`src/rtl/round_referee.sv`:
```
// round_referee -- sequencer for a two-player quick-draw round.
//
// A round starts from IDLE on start, counts down WAIT_CYCLES, then opens a
// reaction window of WINDOW_CYCLES with draw high. The first fire edge wins
// and the other player is shot. A fire edge during the countdown is a false
// start and shoots the player who fired. If the window closes with no fire
// edge, both players are shot. The decision is presented on shot_p1/shot_p2
// one cycle before the single roundtime strobe. It is then held for
// RESULT_CYCLES, after which the lives inputs decide between another round
// and game over.
//
// Ports
//   clk, rst_n           clock, asynchronous active-low reset
//   start                begin a round (only honoured in IDLE)
//   p1_fire, p2_fire     player buttons, level, edge-detected internally
//   p1_lives, p2_lives   life counts from the external life counters
//   draw                 high while the reaction window is open
//   shot_p1, shot_p2     player loses a life this round
//   roundtime            one-cycle strobe for the life counters
//   game_over, winner    final result: 01 P1, 10 P2, 11 both out
//
// state     | meaning
// ----------+---------------------------------------------------------
// IDLE      | waiting for start
// COUNTDOWN | WAIT_CYCLES delay; any fire edge is a false start
// DRAW      | reaction window open, draw high
// RESOLVE   | decision visible on shot_*, no strobe yet
// STROBE    | roundtime high for one cycle
// RESULT    | shot_* held for RESULT_CYCLES, then lives evaluated
// GAMEOVER  | game_over/winner held until reset

module round_referee #(
   parameter int WAIT_CYCLES   = 50_000_000,
   parameter int WINDOW_CYCLES = 100_000_000,
   parameter int RESULT_CYCLES = 25_000_000
) (
   input  logic       clk,
   input  logic       rst_n,
   input  logic       start,
   input  logic       p1_fire,
   input  logic       p2_fire,
   input  logic [1:0] p1_lives,
   input  logic [1:0] p2_lives,
   output logic       draw,
   output logic       shot_p1,
   output logic       shot_p2,
   output logic       roundtime,
   output logic       game_over,
   output logic [1:0] winner
);

   localparam int MAX_AB     = (WAIT_CYCLES > WINDOW_CYCLES) ? WAIT_CYCLES : WINDOW_CYCLES;
   localparam int MAX_CYCLES = (MAX_AB > RESULT_CYCLES) ? MAX_AB : RESULT_CYCLES;
   localparam int CW         = $clog2(MAX_CYCLES);

   // Counters are loaded with N-1 and leave their state on the cycle they
   // read zero, so each timed state lasts exactly N cycles.
   localparam logic [CW-1:0] WAIT_LD   = CW'(WAIT_CYCLES - 1);
   localparam logic [CW-1:0] WINDOW_LD = CW'(WINDOW_CYCLES - 1);
   localparam logic [CW-1:0] RESULT_LD = CW'(RESULT_CYCLES - 1);

   typedef enum logic [2:0] {
      S_IDLE      = 3'd0,
      S_COUNTDOWN = 3'd1,
      S_DRAW      = 3'd2,
      S_RESOLVE   = 3'd3,
      S_STROBE    = 3'd4,
      S_RESULT    = 3'd5,
      S_GAMEOVER  = 3'd6
   } state_t;

   state_t        state, state_nxt;
   logic [CW-1:0] cnt, cnt_nxt;
   logic          armed;
   logic          p1_q, p2_q;
   logic          e1, e2;
   logic          dec1, dec2;
   logic          draw_nxt, shot_p1_nxt, shot_p2_nxt, roundtime_nxt, game_over_nxt;
   logic [1:0]    winner_nxt;
   logic          cnt_zero;
   logic          p1_out, p2_out;

   // History registers run every cycle, so a button held across a state
   // boundary never produces an edge; it must be released and re-pressed.
   assign e1       = p1_fire & ~p1_q;
   assign e2       = p2_fire & ~p2_q;
   assign cnt_zero = (cnt == '0);
   assign p1_out   = (p1_lives == 2'd0);
   assign p2_out   = (p2_lives == 2'd0);

   // armed is clear for the first clock after reset release, which keeps a
   // start held through reset from being taken on that first edge.
   always_ff @(posedge clk or negedge rst_n) begin
      if (!rst_n) begin
         state     <= S_IDLE;
         cnt       <= '0;
         armed     <= 1'b0;
         p1_q      <= 1'b0;
         p2_q      <= 1'b0;
         draw      <= 1'b0;
         shot_p1   <= 1'b0;
         shot_p2   <= 1'b0;
         roundtime <= 1'b0;
         game_over <= 1'b0;
         winner    <= 2'b00;
      end else begin
         state     <= state_nxt;
         cnt       <= cnt_nxt;
         armed     <= 1'b1;
         p1_q      <= p1_fire;
         p2_q      <= p2_fire;
         draw      <= draw_nxt;
         shot_p1   <= shot_p1_nxt;
         shot_p2   <= shot_p2_nxt;
         roundtime <= roundtime_nxt;
         game_over <= game_over_nxt;
         winner    <= winner_nxt;
      end
   end

   // dec1/dec2 carry the shot decision out of COUNTDOWN/DRAW; they are only
   // non-zero on the cycle that moves to RESOLVE.
   always_comb begin
      state_nxt = state;
      cnt_nxt   = cnt;
      dec1      = 1'b0;
      dec2      = 1'b0;
      case (state)
         S_IDLE: begin
            if (start && armed) begin
               state_nxt = S_COUNTDOWN;
               cnt_nxt   = WAIT_LD;
            end
         end
         S_COUNTDOWN: begin
            if (e1 || e2) begin
               state_nxt = S_RESOLVE;
               cnt_nxt   = '0;
               dec1      = e1;
               dec2      = e2;
            end else if (cnt_zero) begin
               state_nxt = S_DRAW;
               cnt_nxt   = WINDOW_LD;
            end else begin
               cnt_nxt = cnt - 1'b1;
            end
         end
         S_DRAW: begin
            if (e1 || e2) begin
               state_nxt = S_RESOLVE;
               cnt_nxt   = '0;
               dec1      = e2 & ~e1;
               dec2      = e1 & ~e2;
            end else if (cnt_zero) begin
               state_nxt = S_RESOLVE;
               dec1      = 1'b1;
               dec2      = 1'b1;
            end else begin
               cnt_nxt = cnt - 1'b1;
            end
         end
         S_RESOLVE: begin
            state_nxt = S_STROBE;
         end
         S_STROBE: begin
            state_nxt = S_RESULT;
            cnt_nxt   = RESULT_LD;
         end
         S_RESULT: begin
            if (cnt_zero) begin
               state_nxt = (p1_out || p2_out) ? S_GAMEOVER : S_IDLE;
            end else begin
               cnt_nxt = cnt - 1'b1;
            end
         end
         S_GAMEOVER: begin
            state_nxt = S_GAMEOVER;
         end
         default: begin
            state_nxt = S_IDLE;
            cnt_nxt   = '0;
         end
      endcase
   end

   // Outputs are decoded from the next state and registered, so each one
   // changes on the same edge as the state it belongs to.
   always_comb begin
      draw_nxt      = (state_nxt == S_DRAW);
      roundtime_nxt = (state_nxt == S_STROBE);
      game_over_nxt = (state_nxt == S_GAMEOVER);
      shot_p1_nxt   = 1'b0;
      shot_p2_nxt   = 1'b0;
      winner_nxt    = 2'b00;
      case (state)
         S_COUNTDOWN, S_DRAW: begin
            shot_p1_nxt = dec1;
            shot_p2_nxt = dec2;
         end
         S_RESOLVE, S_STROBE: begin
            shot_p1_nxt = shot_p1;
            shot_p2_nxt = shot_p2;
         end
         S_RESULT: begin
            if (!cnt_zero) begin
               shot_p1_nxt = shot_p1;
               shot_p2_nxt = shot_p2;
            end else if (state_nxt == S_GAMEOVER) begin
               winner_nxt = {p1_out, p2_out};
            end
         end
         S_GAMEOVER: begin
            winner_nxt = winner;
         end
         default: begin
            shot_p1_nxt = 1'b0;
            shot_p2_nxt = 1'b0;
         end
      endcase
   end

endmodule
```
`config.mk`:
```
export PLATFORM = ihp-sg13g2
export DESIGN_NAME = round_referee
export DESIGN_NICKNAME = d
export VERILOG_FILES = /design/src/rtl/round_referee.sv
export SDC_FILE = /design/constraint.sdc
export NUM_CORES = 1
export LEC_CHECK = 0
export BUFFER_PORTS_ARGS = -buffer_cell sg13g2_buf_2
export CAP_MARGIN = 20
export CORE_MARGIN = 20
export CORE_UTILIZATION = 49
export DETAILED_ROUTE_END_ITERATION = 7
export PLACE_DENSITY = 0.68
export SYNTH_ARGS = -nofsm -noshare
export SYNTH_HDL_FRONTEND = slang
export SYNTH_SLANG_ARGS = --single-unit
export TNS_END_PERCENT = 1
```
`constraint.sdc`:
```
create_clock -name clk -period 2.2 [get_ports clk]
set_clock_uncertainty 0.2 [all_clocks]
set_input_delay 0.44 -clock clk [delete_from_list [all_inputs] [get_ports clk]]
set_output_delay 0.44 -clock clk [all_outputs]
set_load 0.01 [all_outputs]
```
==> impl_metrics.toml, run 1 <==
[layout]
drive_above_1_share_pct = 10.63
area_growth_syn_to_layout_pct = 6.498
stdcell_area_mm2 = 0.004431
nets = 312
antenna_cells = 0
fin_cells = 301

[synthesis]
syn_inst = 266
ys.flop_type = "dfrbpq_1"
synth_top_area_cell = "dfrbpq_1"
synth_common_cells = "40 x dfrbpq_1, 29 x o21ai_1, 28 x nand2_1"
syn-cell-area_mm2 = 0.004160
synthMuxAreaShare_pct = 0.4361
ys_seq_area_share_pct = 47.10
synth.area.top_cells = "dfrbpq_1 47%, a21o_1 6.4%, o21ai_1 6.3%"
ys_ff_latch = 40
ys.warnings.count = 1
synth_compound_area_share_pct = 20.80
yosys.area_share.simple_pct = 26.12
yosys.cell_types.count = 32
synth_xor_area_share_pct = 0.3489
synth.top_cell.area_share_pct = 47.10
avgSynthCellArea_um2 = 15.64
yosysMostFrequentCell = "dfrbpq_1"
synth_fp_nets = 275
synth_comb_area_leader = "simple AND/OR/NAND/NOR gates"

[pwr]
power.leakage_uw = 0.2370
p_switching_uw = 176.0
irDropWorstVdd_mv = 1.812
p_clk_share_pct = 24.4
cellPowerDensity_mw_per_mm2 = 287.1
total_power_uw = 1272
swShare_pct = 13.83
p_comb_share_pct = 1.9
seqPwrFrac_pct = 73.7
p_int_uw = 1096

[clocking]
clock_latency_ns = 0.23
cts_buffer_depth = 2
post_cts_resized = 0
htreeDepth = 3
clk_pin_slew_ns = 0.04
cts_setup_buffers = 0
clock_tree.root_cell = "buf_4"
clkSinkCount = 40
hold_buffers = 0
cts_tree = "done"
cts_made_buffers = 9

[setup_path]
start_kind = "flop"
r2r_cells = 7
required_ns = 2.12
cp.arrival_ns = 1.93
crit_type = "reg2reg"
regToRegSetupSlack_ns = 0.19
reg2reg_to = "cnt[21]"
r2r_start = "cnt[17]"
worstPathMaxFanout = 8
endpoint_kind = "flop"

[sta]
maxSlewViolCount = 0
final_hold_viol_count = 0
worstMarginPinSlew_ns = 0.4034
tns_ns = 0
drv_fanout = 0
fin_crit_ns = 2.010
max_freq_mhz = 497.4
grt_setup_unrepaired = "false"
finalCritPeriodShare_pct = 91.38
setup_viol = 0
relSlewSlack_pct = 83.91

[detailed_routing]
wire_per_inst_um = 25.09
routed.top_layer = "Metal4"
wl_metal4_um = 160
drt_first_pass_iters = 4
drtAntennaViolNets = 0
vias = 1959
drc = 0
post_drt_via_cell_ratio = 6.508
metal3WireLength_um = 3559
drt-total-wl_um = 7553
wl_metal2_um = 3833
drt_iter0_markers = 120

[global_routing]
grtUsageTotal_pct = 6.344
gr-total-overflow = 0
antenna_found_initial = 0
grt_pass1_vias = 2002
grt_first_pass_wirelength_um = 12250
grt_max_degree = 9

[placed_design]
dp_hpwl_um = 5781
io_buffers = 15
dp.cells = 292
place_congestion = 0.4803
place_area_mm2 = 0.004300

[floorplan]
tap_cells = 0
initial_utilization_pct = 52.20
io_pins = 16
core_mm2 = 0.007971
die_h_um = 132.1
die_width_um = 132.1
fp-row-count = 23
dieArea_mm2 = 0.01746

[hold_path]
holdPathEnd = "p1_q"
hold-path-cell-count = 1
hold_class = "in2reg"
worstHoldStart = "p1_fire"

[outcome]
status = "finished, final reports clean"

[job]
drv_cap = 0
==> layer usage <==
layer	global-route usage [%]	vias up
Metal2	15.64	886
Metal4	0	0
Metal3	10.38	33
Metal1	-	1040
Metal5	0	-
==> cell type report <==
cell class / count / area, um^2
Clock buffer: 9 / 130.6
Fill cell: 465 / 3540
Inverter: 12 / 65.32
Multi-Input combinational cell: 204 / 1985
Sequential cell: 40 / 1960
Tie cell: 1 / 7.258
Timing Repair Buffer: 35 / 283.0
==> worst max-delay path by stage <==
stage / startpoint / endpoint
2_1_floorplan: p1_fire / cnt[1]
3_3_place_gp: cnt[17] / cnt[21]
3_5_place_dp: p2_fire / cnt[21]
4_1_cts: cnt[16] / cnt[21]
5_1_grt: cnt[16] / cnt[21]
6_report: cnt[17] / cnt[21]
==> sequential cells by signal, summed over array words and instances, names as in the netlist <==
signal / cells
game_over: 1
shot_p1: 1
cnt: 27
state: 3
shot_p2: 1
winner: 2
p1_q: 1
p2_q: 1
draw: 1
roundtime: 1
armed: 1
==> cell families (layout without fill, tap and decap cells) <==
family	count (synthesis)	after routing
flops	40	40
mux	1	1
buf+inv	21	56
simple gates	119	119
other cells	1	1
compound gates	83	83
xor+xnor	1	1
==> placed cells by master (no fill, tap or decap) <==
| cell type | Yosys | layout |
|---|---|---|
| and2_1 | 6 | 6 |
| nor4_2 | 3 | 3 |
| a21oi_1 | 21 | 21 |
| or2_1 | 8 | 8 |
| nor2_1 | 21 | 21 |
| mux2_1 | 1 | 1 |
| nand3b_1 | 2 | 2 |
| and4_1 | 2 | 2 |
| nand4_1 | 2 | 2 |
| a22oi_1 | 8 | 8 |
| a221oi_1 | 4 | 4 |
| o21ai_1 | 29 | 29 |
| dfrbpq_1 | 40 | 40 |
| nor2b_1 | 5 | 5 |
| a21o_1 | 21 | 21 |
| or2_2 | 1 | 1 |
| xor2_1 | 1 | 1 |
| tiehi | 1 | 1 |
| or4_1 | 2 | 2 |
| or3_1 | 1 | 1 |
| nor3_1 | 9 | 9 |
| nor4_1 | 5 | 5 |
| nand2_1 | 28 | 28 |
| nand3_1 | 9 | 9 |
| nor2b_2 | 1 | 1 |
| or3_2 | 1 | 1 |
| buf_1 | 2 | 19 |
| inv_1 | 12 | 12 |
| nor2_2 | 1 | 1 |
| buf_2 | 0 | 16 |
| buf_4 | 4 | 9 |
| nand2b_1 | 12 | 12 |
==> stage by stage <==
step	setup WS (ns)	utilization, %	hold slack [ns]
6_report	0.1895	55.59	0.1004
5_1_grt	0.06782	55.59	0.06639
4_1_cts	0.2164	55.59	0.08547
3_5_place_dp	0.2124	53.95	0.09731
3_3_place_gp	0.2807	53.95	0.08836
2_1_floorplan	0.5580	-	0.07194
==> critical path, cell delays in order (launching register included) <==
cell and delay (ns):
dfrbpq_1 0.20, nor4_1 0.34, and4_1 0.31, a221oi_1 0.19, nor2_2 0.22, buf_1 0.21, o21ai_1 0.10, a21o_1 0.13
==> power groups by stage <==
| stage | Combinational [uW] | Clock [uW] | Sequential [uW] |
|---|---|---|---|
| floorplan | 6.55 | 0 | 949 |
| global placement | 24.2 | 0 | 949 |
| detailed placement | 24.6 | 0 | 949 |
| CTS | 24.6 | 322 | 938 |
| global route | 27.0 | 352 | 937 |
| finish | 24.2 | 310 | 938 |
(Power assumes the default switching activity.)
==> inputs of run 2 (changes only) <==
PLACE_DENSITY = default   (was 0.68)
PLACE_DENSITY_LB_ADDON = 0.05   (was default)
==> impl_metrics.toml, run 2 (synthesis gave the netlist of run 1 again) <==
[detailed_routing]
drt_iter0_markers = 69
vias = 1980
drc = 0
wire_per_inst_um = 25.48
drt_first_pass_iters = 4
drt-total-wl_um = 7645
drtAntennaViolNets = 0
post_drt_via_cell_ratio = 6.600

[sta]
drv_fanout = 0
worstMarginPinSlew_ns = 0.3790
finalCritPeriodShare_pct = 84.46
max_freq_mhz = 538.2
fin_crit_ns = 1.858
tns_ns = 0
maxSlewViolCount = 0
final_hold_viol_count = 0
setup_viol = 0
grt_setup_unrepaired = "false"
relSlewSlack_pct = 84.89

[global_routing]
grt_first_pass_wirelength_um = 12500
antenna_found_initial = 0
grt_pass1_vias = 2066
gr-total-overflow = 0
grt_max_degree = 9
grtUsageTotal_pct = 6.315

[layout]
antenna_cells = 0
fin_cells = 300
layout_commonest_cell = "dfrbpq_1"
layout_common_cells = "40 x dfrbpq_1, 29 x o21ai_1, 28 x nand2_1"
largest_registers = "cnt (27), state (3), winner (2)"
area_growth_syn_to_layout_pct = 6.324
nets = 311
drive_above_1_share_pct = 10.67
largest_register_ffs = 27
regMostFlops = "cnt"
fin_util_pct = 55.50

[setup_path]
cpPeakStageDelay_ns = 0.30
cp-startpoint = "cnt[16]"
start_kind = "flop"
r2r_cells = 7
regToRegSetupSlack_ns = 0.34
required_ns = 2.11
crit_type = "reg2reg"
cp_slowest_cell = "nor4_1"
endpoint_kind = "flop"
path_buf_inv = 1
reg2reg_to = "cnt[0]"
worstPathMaxFanout = 8
path_cells = "nor4_1 > and4_1 > a221oi_1 > nor2_2 > buf_1 > o21ai_1 > mux2_1"
crit_family = "simple AND/OR/NAND/NOR gates"
cp.arrival_ns = 1.76
r2r_start = "cnt[16]"

[clocking]
cts_made_buffers = 9
htreeDepth = 3
post_cts_resized = 0
cts_setup_buffers = 0
clock_latency_ns = 0.23
clock_tree.root_cell = "buf_4"
cts_tree = "done"
clk_pin_slew_ns = 0.05
clkSinkCount = 40
hold_buffers = 0
cts_buffer_depth = 2

[hold_path]
hold_class = "reg2reg"
holdPathEnd = "cnt[23]"
hold-path-cell-count = 2
worstHoldStart = "cnt[23]"

[placed_design]
io_buffers = 15
place_congestion = 0.4727
dp.cells = 291
dp_hpwl_um = 5894

[pwr]
p_int_uw = 1096
p_clk_share_pct = 24.1
seqPwrFrac_pct = 73.9
swShare_pct = 13.63
power.leakage_uw = 0.2400
cellPowerDensity_mw_per_mm2 = 286.9
p_switching_uw = 172.9
p_comb_share_pct = 2.0
irDropWorstVdd_mv = 4.483

[floorplan]
dieArea_mm2 = 0.01746
fp-row-count = 23
die_h_um = 132.1
core_mm2 = 0.007971
die_width_um = 132.1
tap_cells = 0
initial_utilization_pct = 52.20
io_pins = 16

[job]
drv_cap = 0

[outcome]
status = "finished, final reports clean"
-- run 2: stage by stage --
step	power (uW)	hold WS, ns	setup slack [ns]	instance area [um^2]
floorplan	955.7	0.07194	0.5580	4160
global placement	973.8	0.08491	0.3099	4293
detailed placement	974.0	0.08484	0.2665	4293
CTS	1281	0.09857	0.3452	4424
global route	1310	0.08992	0.1957	4424
finish	1269	0.09933	0.3419	4424
-- run 2: layout make-up --
| type | instances | area, um^2 |
|---|---|---|
| repair buffers | 34 | 275.8 |
| fillers | 450 | 3547 |
| multi-input cells | 204 | 1985 |
| clock buffers | 9 | 130.6 |
| tie cells | 1 | 7.258 |
| flip-flops and latches | 40 | 1960 |
| inverters | 12 | 65.32 |
-- run 2: power groups by stage --
stage | sequential, uW | clock [uW] | combinational, uW
global route | 937 | 344 | 28.3
detailed placement | 949 | 0 | 25.3
CTS | 938 | 318 | 25.5
floorplan | 949 | 0 | 6.55
finish | 938 | 306 | 24.9
global placement | 949 | 0 | 25.2
-- run 2: worst reg2reg max path, delay by kind of cell (launching register included) --
| kind | cells | stage delay, ns |
|---|---|---|
| flops | 1 | 0.21 |
| buf+inv | 1 | 0.22 |
| compound gates | 2 | 0.24 |
| mux | 1 | 0.12 |
| simple gates | 3 | 0.76 |
-- run 2: worst max path at each step --
stage              end  slack, ns  cells past startpoint
2_1_floorplan   cnt[1]       0.56                      7
3_3_place_gp    cnt[3]       0.31                      8
3_5_place_dp    cnt[3]       0.27                      8
4_1_cts        cnt[21]       0.35                      7
5_1_grt        cnt[21]       0.20                      7
6_report        cnt[0]       0.34                      7
-- run 2: per-layer routing --
layer   global-route usage (%)  vias to the layer above  share of wire [%]  wire length, um
Metal1                       -                     1042                  -                -
Metal3                   10.72                       27                 48             3677
Metal5                       0                        -               0.14               11
Metal2                   15.04                      909                 50             3788
Metal4                       0                        2                2.2              168
==> inputs of run 3 (changes only) <==
ABC_AREA = 1   (was default)
clock period = 1.6 ns   (was 2.2 ns; I/O delays follow)
==> impl_metrics.toml, run 3 <==
[layout]
fillers = 398
fin_cells = 338
fin_util_pct = 61.79
layout_common_cells = "47 x inv_1, 42 x nand2_1, 39 x dfrbpq_1, 38 x buf_1, 24 x a22oi_1"
largest_register_ffs = 27
layout_commonest_cell = "inv_1"
drive_above_1_share_pct = 13.61
regMostFlops = "cnt"
multiInputGateArea_mm2 = 0.001628
seqCellArea_mm2 = 0.001961
area_growth_syn_to_layout_pct = 17.25
nets = 349
antenna_cells = 0
largest_registers = "cnt (27), state (3), winner (2)"

[synthesis]
avgSynthCellArea_um2 = 14.58
synth_top_area_cell = "dfrbpq_1"
syn_inst = 267
ys_ff_latch = 40
ys.warnings.count = 1
synth_fp_nets = 276
synth.top_cell.area_share_pct = 50.36
yosys.cell_types.count = 23
yosysMostFrequentCell = "inv_1"
ys_seq_area_share_pct = 50.36
syn-cell-area_mm2 = 0.003892
synth.area.top_cells = "dfrbpq_1 50%, nand2_1 8.0%, a22oi_1 6.7%"
synth_common_cells = "47 x inv_1, 43 x nand2_1, 40 x dfrbpq_1"
ys.flop_type = "dfrbpq_1"

[global_routing]
grt_pass1_vias = 1981
grt_use_metal3_pct = 10.12
top_usage_layer = "Metal2"
grtUsageTotal_pct = 5.974
grt_first_pass_wirelength_um = 10800
grt_use_metal2_pct = 14.24
antenna_found_initial = 0
gr-total-overflow = 0
grt.metal4_usage_pct = 0
grt_max_degree = 9

[sta]
max_freq_mhz = 598.1
finalCritPeriodShare_pct = 104.5
worstMarginPinSlew_ns = 0.3068
whs_ns = 0.08577
grt_setup_unrepaired = "true"
setup_viol = 24
tns_ns = -0.8660
final_hold_viol_count = 0
relSlewSlack_pct = 87.76
maxSlewViolCount = 0
setup_ws_ns = -0.07204
drv_fanout = 0
fin_crit_ns = 1.672

[floorplan]
tap_cells = 0
core_mm2 = 0.007385
die_width_um = 129.1
die_h_um = 129.1
io_pins = 16
initial_utilization_pct = 52.70
dieArea_mm2 = 0.01667
fp-row-count = 22

[clocking]
htreeDepth = 3
clkSinkCount = 40
cts_made_buffers = 9
cts_buffer_depth = 2
cts_setup_buffers = 0
clock_tree.root_cell = "buf_4"
clk_pin_slew_ns = 0.04
cts_tree = "done"
clock_latency_ns = 0.23

[setup_path]
path_cells = "nor2_2 > nand4_1 > nor3_2 > nand4_1 > buf_4 > nor3_2 > buf_2 > nand3_1 > nand2b_1 > nand2_1 > a22oi_1"
endpoint_kind = "flop"
cp.arrival_ns = 1.56
cp_slowest_cell = "dfrbpq_2"
crit_type = "reg2reg"
required_ns = 1.49
path_buf_inv = 2
start_kind = "flop"
worstPathMaxFanout = 5
crit_family = "simple AND/OR/NAND/NOR gates"
cpPeakStageDelay_ns = 0.19

[pwr]
p_int_uw = 1516
seqPwrFrac_pct = 73.9
p_clk_share_pct = 24.0
p_switching_uw = 237.7
swShare_pct = 13.55
p_comb_share_pct = 2.1
power.leakage_uw = 0.1999
irDropWorstVdd_mv = 3.948
cellPowerDensity_mw_per_mm2 = 384.3

[detailed_routing]
drc = 0
drtAntennaViolNets = 0
drt_first_pass_iters = 4
vias = 1886
wire_per_inst_um = 19.39
post_drt_via_cell_ratio = 5.580
drt-total-wl_um = 6555
drt_iter0_markers = 95

[outcome]
violations = "negative setup slack"
status = "finished with violations"

[placed_design]
dp_hpwl_um = 5174
io_buffers = 15
dp.cells = 327
place_congestion = 0.4784

[hold_path]
hold_class = "reg2reg"

[job]
drv_cap = 0
[run 3: power by group through the flow]
stage	Clock (uW)	Sequential, uW	Combinational, uW
after global placement	0	1310	33.7
after floorplan	0	1310	7.61
after CTS	432	1300	36.9
after global routing	478	1290	40.3
final	421	1300	37.1
after detailed placement	0	1310	33.8
[run 3: final timing paths]
kind | start | endpoint | slack (ns) | cells past startpoint
worst min register to register | winner[1] | winner[1] | 0.09 | 2
max in group asynchronous | rst_n | cnt[18] | 0.73 | 3
min in group asynchronous | rst_n | cnt[26] | 0.13 | 1
worst max-delay path | cnt[0] | cnt[25] | -0.07 | 11
worst max register to register | cnt[0] | cnt[25] | -0.07 | 11
worst min-delay path | winner[1] | winner[1] | 0.09 | 2
[run 3: routing by layer]
layer	vias up	wire, um
Metal5	-	0
Metal4	0	98
Metal3	21	3190
Metal2	819	3265
Metal1	1046	-
[run 3: area by class of cell]
type                            instances  share of cell area, %
Tie cell                                1                 0.1590
Sequential cell                        40                  42.98
Multi-Input combinational cell        174                  35.67
Timing Repair Buffer                   67                  12.72
Clock buffer                            9                  2.863
Inverter                               47                  5.606
[run 3: metrics by stage]
stage          setup slack [ns]  instance area, um^2  power (uW)
2_1_floorplan           -0.1701                 3892        1318
3_3_place_gp           -0.01414                 4376        1344
3_5_place_dp           -0.06987                 4376        1344
4_1_cts                -0.08159                 4551        1764
5_1_grt                 -0.2213                 4563        1812
6_report               -0.07204                 4563        1754
[run 3: kinds of logic after synthesis]
group           after synthesis  share of synthesized area [%]
simple gates                110                          23.74
compound gates               53                          13.73
buf+inv                      52                          7.881
flops                        40                          50.36
xor+xnor                     11                          4.104
other cells                   1                         0.1865
[run 3: what timing repair did]
item | in CTS | in global routing
pin swaps | 0 | 2
gates resized for setup | 4 | 4
hold endpoints to repair | 2 | 0
endpoints found under the setup margin | 29 | 36
hold buffers | 2 | 0
[run 3: worst reg2reg max path, delay by kind of cell, from the launching register on]
family | cells | stage delay (ns)
AND/OR/NAND/NOR | 8 | 0.80
buffers and inverters | 2 | 0.26
flip-flops | 1 | 0.19
AO/OA/AOI/OAI | 1 | 0.08
